`config.mk`:
```
export PLATFORM = ihp-sg13g2
export DESIGN_NAME = frame_painter
export DESIGN_NICKNAME = d
export VERILOG_FILES = /design/src/rtl/frame_painter.sv
export SDC_FILE = /design/constraint.sdc
export NUM_CORES = 1
export LEC_CHECK = 0
export ABC_CLOCK_PERIOD_IN_PS = 1600
export BUFFER_PORTS_ARGS = -buffer_cell sg13g2_buf_2
export CAP_MARGIN = 20
export CELL_PAD_IN_SITES_DETAIL_PLACEMENT = 1
export CELL_PAD_IN_SITES_GLOBAL_PLACEMENT = 2
export CORE_MARGIN = 30
export CORE_UTILIZATION = 30
export CTS_BUF_LIST = sg13g2_buf_16
export DETAILED_ROUTE_END_ITERATION = 10
export PLACE_DENSITY_LB_ADDON = 0.1
export SYNTH_ARGS = -nofsm -noshare
export SYNTH_HDL_FRONTEND = slang
export SYNTH_SLANG_ARGS = --single-unit
```
`constraint.sdc`:
```
create_clock -name Clk -period 1.6 [get_ports Clk]
set_input_delay 0.32 -clock Clk [delete_from_list [all_inputs] [get_ports Clk]]
set_output_delay 0.32 -clock Clk [all_outputs]
set_load 0.02 [all_outputs]
```
`src/rtl/frame_painter.sv`:
```
// Rectangle-fill engine writing solid colour boxes into the 640x480x8 frame buffer write port.
// Latency: busy one cycle after start is sampled, first pixel write two cycles later, then 1 pixel/clock.
// Backpressure: none on the write port; dropping cmd_start mid-command aborts it. Build option: PAINTER_CLIP_EN.
module frame_painter #(
    parameter int H_RES = 640,
    parameter int V_RES = 480
) (
    input  logic        Clk,
    input  logic        Reset_n,
    input  logic        cmd_start,
    input  logic [9:0]  cmd_x,
    input  logic [9:0]  cmd_y,
    input  logic [9:0]  cmd_w,
    input  logic [9:0]  cmd_h,
    input  logic [7:0]  cmd_color,
    output logic        busy,
    output logic        done,
    output logic        err,
    output logic [18:0] wr_addr,
    output logic [7:0]  wr_data,
    output logic        wr_en
);

    typedef enum logic [1:0] {IDLE, CLIP, FILL, DONE} state_t;

    localparam logic [10:0] H_LIM   = 11'(H_RES);
    localparam logic [10:0] V_LIM   = 11'(V_RES);
    localparam logic [18:0] ROW_INC = 19'(H_RES);

    state_t state, state_nxt;

    // latched command
    logic [9:0]  x_q, y_q, w_q, h_q;
    logic [7:0]  color_q;
    logic [9:0]  x_nxt, y_nxt, w_nxt, h_nxt;
    logic [7:0]  color_nxt;

    // fill walker
    logic [10:0] x_end_q, y_end_q, x_end_nxt, y_end_nxt;
    logic [18:0] base_q, base_nxt;
    logic [9:0]  col_q, row_q, col_nxt, row_nxt;
    logic        rej_q, rej_nxt;

    // registered outputs, next values
    logic        busy_nxt, done_nxt, err_nxt, wr_en_nxt;
    logic [18:0] wr_addr_nxt;
    logic [7:0]  wr_data_nxt;

    // clip-stage arithmetic on the latched command
    logic [10:0] sum_x, sum_y, clip_x_end, clip_y_end;
    logic [18:0] row_base;
    logic        zero_size, no_write, reject;
    logic        last_col, last_row;

    assign sum_x     = {1'b0, x_q} + {1'b0, w_q};
    assign sum_y     = {1'b0, y_q} + {1'b0, h_q};
    // y*640 as two shifts, y < 512 so this fits in 19 bits
    assign row_base  = ({9'd0, y_q} << 9) + ({9'd0, y_q} << 7);
    assign zero_size = (w_q == 10'd0) || (h_q == 10'd0);

`ifdef PAINTER_CLIP_EN
    // clipped build: trim to the screen, an off-screen origin is a silent no-op
    assign clip_x_end = (sum_x > H_LIM) ? H_LIM : sum_x;
    assign clip_y_end = (sum_y > V_LIM) ? V_LIM : sum_y;
    assign no_write   = zero_size || ({1'b0, x_q} >= H_LIM) || ({1'b0, y_q} >= V_LIM);
    assign reject     = 1'b0;
`else
    // strict build: anything spilling off-screen is refused with err
    assign clip_x_end = sum_x;
    assign clip_y_end = sum_y;
    assign no_write   = zero_size;
    assign reject     = !zero_size && ((sum_x > H_LIM) || (sum_y > V_LIM));
`endif

    assign last_col = ({1'b0, col_q} + 11'd1) == x_end_q;
    assign last_row = ({1'b0, row_q} + 11'd1) == y_end_q;

    // state register
    always_ff @(posedge Clk or negedge Reset_n) begin
        if (!Reset_n) state <= IDLE;
        else          state <= state_nxt;
    end

    // next-state: start level drives every transition, low level aborts or releases
    always_comb begin
        state_nxt = state;
        case (state)
            IDLE: if (cmd_start) state_nxt = CLIP;
            CLIP: begin
                if (!cmd_start)            state_nxt = IDLE;
                else if (no_write || reject) state_nxt = DONE;
                else                       state_nxt = FILL;
            end
            FILL: begin
                if (!cmd_start)               state_nxt = IDLE;
                else if (last_col && last_row) state_nxt = DONE;
            end
            DONE: if (!cmd_start) state_nxt = IDLE;
            default: state_nxt = IDLE;
        endcase
    end

    // output/datapath next values: latch, clip, walk the rectangle one pixel per clock
    always_comb begin
        x_nxt       = x_q;
        y_nxt       = y_q;
        w_nxt       = w_q;
        h_nxt       = h_q;
        color_nxt   = color_q;
        x_end_nxt   = x_end_q;
        y_end_nxt   = y_end_q;
        base_nxt    = base_q;
        col_nxt     = col_q;
        row_nxt     = row_q;
        rej_nxt     = rej_q;
        busy_nxt    = busy;
        done_nxt    = 1'b0;
        err_nxt     = 1'b0;
        wr_en_nxt   = 1'b0;
        wr_addr_nxt = wr_addr;
        wr_data_nxt = wr_data;
        case (state)
            IDLE: begin
                busy_nxt = cmd_start;
                if (cmd_start) begin
                    x_nxt     = cmd_x;
                    y_nxt     = cmd_y;
                    w_nxt     = cmd_w;
                    h_nxt     = cmd_h;
                    color_nxt = cmd_color;
                end
            end
            CLIP: begin
                busy_nxt  = cmd_start;
                x_end_nxt = clip_x_end;
                y_end_nxt = clip_y_end;
                base_nxt  = row_base;
                col_nxt   = x_q;
                row_nxt   = y_q;
                rej_nxt   = reject;
            end
            FILL: begin
                busy_nxt = cmd_start;
                if (cmd_start) begin
                    wr_en_nxt   = 1'b1;
                    wr_addr_nxt = base_q + 19'(col_q);
                    wr_data_nxt = color_q;
                    // row turn folds into the same cycle so there is no bubble
                    if (last_col) begin
                        col_nxt  = x_q;
                        row_nxt  = row_q + 10'd1;
                        base_nxt = base_q + ROW_INC;
                    end else begin
                        col_nxt  = col_q + 10'd1;
                    end
                end
            end
            DONE: begin
                busy_nxt = 1'b0;
                done_nxt = cmd_start;
                err_nxt  = cmd_start && rej_q;
            end
            default: busy_nxt = 1'b0;
        endcase
    end

    // datapath and output registers; async reset drops wr_en immediately
    always_ff @(posedge Clk or negedge Reset_n) begin
        if (!Reset_n) begin
            x_q     <= '0;
            y_q     <= '0;
            w_q     <= '0;
            h_q     <= '0;
            color_q <= '0;
            x_end_q <= '0;
            y_end_q <= '0;
            base_q  <= '0;
            col_q   <= '0;
            row_q   <= '0;
            rej_q   <= 1'b0;
            busy    <= 1'b0;
            done    <= 1'b0;
            err     <= 1'b0;
            wr_en   <= 1'b0;
            wr_addr <= '0;
            wr_data <= '0;
        end else begin
            x_q     <= x_nxt;
            y_q     <= y_nxt;
            w_q     <= w_nxt;
            h_q     <= h_nxt;
            color_q <= color_nxt;
            x_end_q <= x_end_nxt;
            y_end_q <= y_end_nxt;
            base_q  <= base_nxt;
            col_q   <= col_nxt;
            row_q   <= row_nxt;
            rej_q   <= rej_nxt;
            busy    <= busy_nxt;
            done    <= done_nxt;
            err     <= err_nxt;
            wr_en   <= wr_en_nxt;
            wr_addr <= wr_addr_nxt;
            wr_data <= wr_data_nxt;
        end
    end

endmodule

```
---- Yosys cells after proc, flatten, opt, wreduce, memory -nomap -nowiden ----
Index checks and enable logic that the tools add are counted.
storage, ports and cells
  logic and storage cells ................. 77
  output and inout bits ................... 31
  register bits ........................... 143
  input port bits ......................... 51
cells by class
  add/subtract/negate cells ............... 9
  reduce and logical (&&, ||, !) cells .... 17
  equality and inequality tests ........... 10
  multiplexer cells ....................... 21
  order comparisons ....................... 2
operator list
  operator                number
  $mux 10                 4
  $pmux 10 s2             2
  $mux 19                 2
  $pmux 19 s2             1
  $add 10x1->11 const B   2
  $add 10x10->11          2
  $eq 11x11->1            2
  $add 10x1->10 const B   2
  $logic_not 10->1        2
  $add 19x10->19          1
  $add 19x10->19 const B  1
  $add 19x17->19          1
  $gt 11x10->1 const B    1
  $gt 11x9->1 const B     1
  $mux 2                  5
  $ne 2x2->1 const B      4
  $pmux 2 s4              1
  $reduce_and 2->1        3
  $reduce_and 3->1        2
  $mux 1                  5
  $eq 2x2->1 const B      2
  $logic_and 1x1->1       3
  $logic_or 1x1->1        3
  $ne 3x3->1 const B      1
  other kinds (6)         6

---- Longest topological paths before layout ----
  depth in word-level cells ............... 8
  depth in mapped cells ................... 13

---- Worst setup path before layout ----
OpenSTA, ideal clock, no wires.
  path kind ............................... register -> register
  start ................................... register col_q[2]
  end ..................................... register base_q[10]
  required time ........................... 1,478 ps
  clock period less this slack ............ 1,719 ps
  cell stages (with the launch flop) ...... 13
  data arrival time ....................... 1,597 ps
  path slack .............................. -119 ps
  buffers on the path ..................... 4
  library setup time ...................... 122 ps
  path through ............................ dfrbpq_1 -> buf_8 -> nand4_1 -> buf_4 -> nor4_1 -> mux2_1 -> o21ai_1 -> a21oi_2 -> or2_1 -> buf_4 -> buf_8 -> o21ai_1 -> o21ai_1
between the ends
  word-level cells in the longest chain between the ends .. 4
RTL lines
  element                            line  RTL
  start: declaration                 41    logic [9:0] col_q, row_q, col_nxt, row_nxt;
  start signal: assignment           196   col_q <= col_nxt;
  $add 10x1->11                      75    assign last_col = ({1'b0, col_q} + 11'd1) == x_end_q;
  $eq 11x11->1                       75
  $ne 2x2->1 (no source line)        -
  $reduce_and 3->1 (no source line)  -
  end signal: assignment             195   base_q <= base_nxt;
  end: declaration                   40    logic [18:0] base_q, base_nxt;
Every way passes these cells.
A chain may end at the register's enable or synchronous reset.

---- Worst setup path in the final report ----
  start ................................... register col_q[2]
  end ..................................... register state[0]
between the ends
  word-level cells in the longest chain between the ends .. 5
RTL lines
  element                            line  RTL
  $add 10x1->11                      75
  $eq 11x11->1                       75
  $logic_and 1x1->1                  96    else if (last_col && last_row) state_nxt = DONE;
  $ne 3x3->1 (no source line)        -
  $reduce_and 3->1 (no source line)  -
  end signal: assignment             81    else state <= state_nxt;
  end: declaration                   30    state_t state, state_nxt;
Every way passes these cells.

==> impl_metrics.csv <==
group,metric,value,unit
die,std_cell_rows,59,
run_status,outcome,"complete, but fails checks",
setup_path,cp-end-kind,"flip-flop",
timing,final.min_clock_period,1.69,ns
timing,setup_viol,30,
route,drt_first_pass_iters,4,
clocking,cts-buffers-inserted,49,
grt,initial_antenna_violation_count,0,
hold_path,hold_path_depth,2,
finish,antenna_cells,0,
setup_path,critPathRequiredTime,1.77,ns
timing,layout_worst_path_cycle_share,106,%
die,design.die.area,80400,sq um
timing,drv_fanout,1,
finish,post-route-util,38.6,%
grt,grt-ovfl-total,0,
timing,worst_max_slew_pin_slew,0.320,ns
grt,grt_pass1_vias,8033,
clocking,clk_pin_slew_worst_paths,0.02,ns
timing,totalNegativeSetupSlack,-1.26,ns
timing,slew_violations,0,
finish,drive_gt1_share,17.3,%
hold_path,hold_start,"cmd_color[3]",
setup_path,critical-path-max-stage-delay,0.20,ns
clocking,clock_tree.buffer_depth,3,
power_and_ir_drop,max-vdd-ir-drop,20.3,mV
clocking,root_buffer,"sg13g2_buf_16",
run_status,violations,"max-fanout violations, negative setup slack",
clocking,clkLatencyLatePin,0.29,ns
finish,final_stage_net_count,1256,
route,metal4WireLength,82,um
route,vias_per_cell,5.92,
synth,synth.yosys.seq_area_share,44.4,%
die,die_h,284,um
route,routed-via-count,7167,
synth,netlist.area_leader.share,44.4,%
synth,synthTopCellsByArea,"sg13g2_dfrbpq_1, sg13g2_mux2_1, sg13g2_o21ai_1",
synth,post_synth.cell_area_avg,15.9,sq um
setup_path,worstSetupStartpoint,"col_q[2]$_DFFE_PN0P_",
timing,achievable-frequency,591,MHz
route,drtAntennaViolNets,0,
job,max-cap-violations,0,
setup_path,path_max_fanout,4,
grt,first_pass_grt_wire_length,54.6,mm
synth,synthesized_cell_area,15000,sq um
synth,synth.ff_latch_count,136,
synth,yosys_most_used_dff,"sg13g2_dfrbpq_1",
synth,yosys_warnings,1,
route,metal2Wirelength,17.6,mm
timing,maxSlewHeadroom,87.2,%
die,initial_utilization,30.1,%
setup_path,setup.worst_path.start_class,"flip-flop",
setup_path,crit_path_cell_trace,"nand4_1, buf_2, buf_1, nor4_2, mux2_1, o21ai_1, buf_1, buf_2, nand2_2, buf_4, nor4_2, o21ai_1, a21oi_2",
power_and_ir_drop,total_power,0.0185,W
timing,final.setup_skew,0.00590,ns
placed_design,dp_hpwl,27.7,mm
clocking,cts_tree,"built",
finish,layout-area-overhead-vs-synth,28.2,%
grt,globalRouteTotalUtil,5.86,%
die,floorplan.io_pins,82,
placed_design,place_ws,-0.126,ns
setup_path,crit_type,"reg -> reg",
die,tap-cell-count,0,
route,wl_per_cell,29.1,um
setup_path,worst_ep_arrival_time,1.86,ns
synth,postSynthCellCount,946,
synth,synthesis.nets,997,
power_and_ir_drop,pwr_density_cell,964,nW/um^2
die,fp.coreArea,49800,sq um
route,finalWirelength,35.3,mm
clocking,holdBufCountCts,0,
clocking,htree_levels,5,
clocking,clock_sinks,136,
setup_path,critPathSlowestCell,"sg13g2_mux2_1",
timing,grt_setup_unrepaired,"yes",
synth,netlist-cell-type-count,33,
power_and_ir_drop,p_leak,1950,nW
grt,grt_max_degree,17,
placed_design,io_buffers,81,
placed_design,gp_weighted_congestion,0.505,
route,route.detailed.drc,0,
timing,hold_viol,0,
route,drt_first_iter_violations,225,
setup_path,worstReg2RegStart,"col_q[2]$_DFFE_PN0P_",
synth,synth_largest_area_cell,"sg13g2_dfrbpq_1",
route,metal3_wirelength,17.6,mm
hold_path,hp-class,"in -> reg",
timing,final_critical_path_setup_slack,-0.0919,ns
die,die_w,284,um
setup_path,reg2reg_depth,13,
## Yosys cell counts, types with 3 or more instances
cell             count
sg13g2_and4_1        5
sg13g2_nand2_1      91
sg13g2_buf_4         4
sg13g2_xnor2_1      54
sg13g2_and2_1       17
sg13g2_nand2b_1     15
sg13g2_dfrbpq_1    136
sg13g2_or3_1         5
sg13g2_or4_1         3
sg13g2_a22oi_1      24
sg13g2_nor3_1       10
sg13g2_inv_1        32
sg13g2_o21ai_1     115
sg13g2_nand3_1      40
sg13g2_nand3b_1      7
sg13g2_xor2_1       27
sg13g2_or2_1        10
sg13g2_nor4_1        9
sg13g2_and3_1       10
sg13g2_a221oi_1     10
sg13g2_a21o_1       17
sg13g2_nor2b_1       6
sg13g2_nor2_1       67
sg13g2_buf_2         7
sg13g2_a21oi_1      50
sg13g2_mux2_1       72
sg13g2_buf_1        81
sg13g2_buf_8         5
sg13g2_nand4_1      13
## metal layers
| layer | vias up | track usage, % | share of wire (%) |
|---|---|---|---|
| Metal5 | - | 0 | 0.020 |
| Metal4 | 2 | 0 | 0.23 |
| Metal1 | 3875 | - | - |
| Metal3 | 26 | 10.6 | 50 |
| Metal2 | 3264 | 13.0 | 50 |
## power breakdown
part / internal [W] / switching (W)
Combinational: 0.00250 / 0.00292
Clock: 0.00444 / 0.00157
Sequential: 0.00637 / 0.000736
Total: 0.0133 / 0.00522
## path summary, 6_finish.rpt
path	to	slack, ns
max	state[0]$_DFFE_PN0P_	-0.09
min	color_q[3]$_DFFE_PN0P_	0.22
max reg2reg	state[0]$_DFFE_PN0P_	-0.09
min reg2reg	wr_addr[7]$_DFFE_PN0P_	0.28
max in group asynchronous	wr_data[5]$_DFFE_PN0P_	0.80
min in group asynchronous	h_q[3]$_DFFE_PN0P_	0.33
## layout by cell type (no fill, tap or decap), types with 24 or more instances in the layout
master	n
sg13g2_buf_1	176
sg13g2_dfrbpq_1	128
sg13g2_o21ai_1	115
sg13g2_buf_2	111
sg13g2_nand2_1	89
sg13g2_mux2_1	72
sg13g2_nor2_1	65
sg13g2_xnor2_1	54
sg13g2_buf_16	49
sg13g2_a21oi_1	43
sg13g2_inv_1	40
sg13g2_nand3_1	40
sg13g2_xor2_1	27
sg13g2_a22oi_1	24
## state kept, by name, summed over array words and instances, names as in the netlist, 2 cells and up
register,count
wr_addr,19
base_q,12
x_end_q,11
y_end_q,11
col_q,10
h_q,10
row_q,10
w_q,10
x_q,10
y_q,10
color_q,8
wr_data,8
state,2
## worst max-delay path, delay by kind of cell, from the launching register on
family,cells,cell delay [ns]
AO/OA/AOI/OAI,3,0.30
buffers and inverters,5,0.48
flip-flops,1,0.19
multiplexers,1,0.20
AND/OR/NAND/NOR,4,0.38
## logic make-up after synthesis
logic type	Yosys count	synth area share [%]
XOR/XNOR	81	7.84
buffers and inverters	129	6.68
flip-flops	136	44.4
AND/OR/NAND/NOR	311	18.1
AO/OA/AOI/OAI	217	14.2
multiplexers	72	8.71
## through the flow
| stage | std cells | hold WS (ns) | area [sq um] |
|---|---|---|---|
| 2_1_floorplan | 946 | 0.255 | 15000 |
| 3_3_place_gp | 1130 | 0.271 | 16600 |
| 3_5_place_dp | 1130 | 0.276 | 16600 |
| 4_1_cts | 1198 | 0.182 | 19100 |
| 5_1_grt | 1211 | 0.178 | 19200 |
| 6_report | 1211 | 0.223 | 19200 |
## area by class of cell
class	count	area (sq um)
inverters	32	174
repair buffers	305	2650
clock inverters	8	43.5
fillers	3458	30600
flip-flops and latches	136	6680
clock buffers	49	2220
multi-input cells	681	7450
## what timing repair did
item / 4_1_cts / 5_1_grt
gates resized for setup: 20 / 13
hold endpoints to repair: 0 / 0
endpoints found under the setup margin: 37 / 45
setup buffers: 11 / 16
pin swaps: 26 / 31
(Power assumes the default switching activity.)
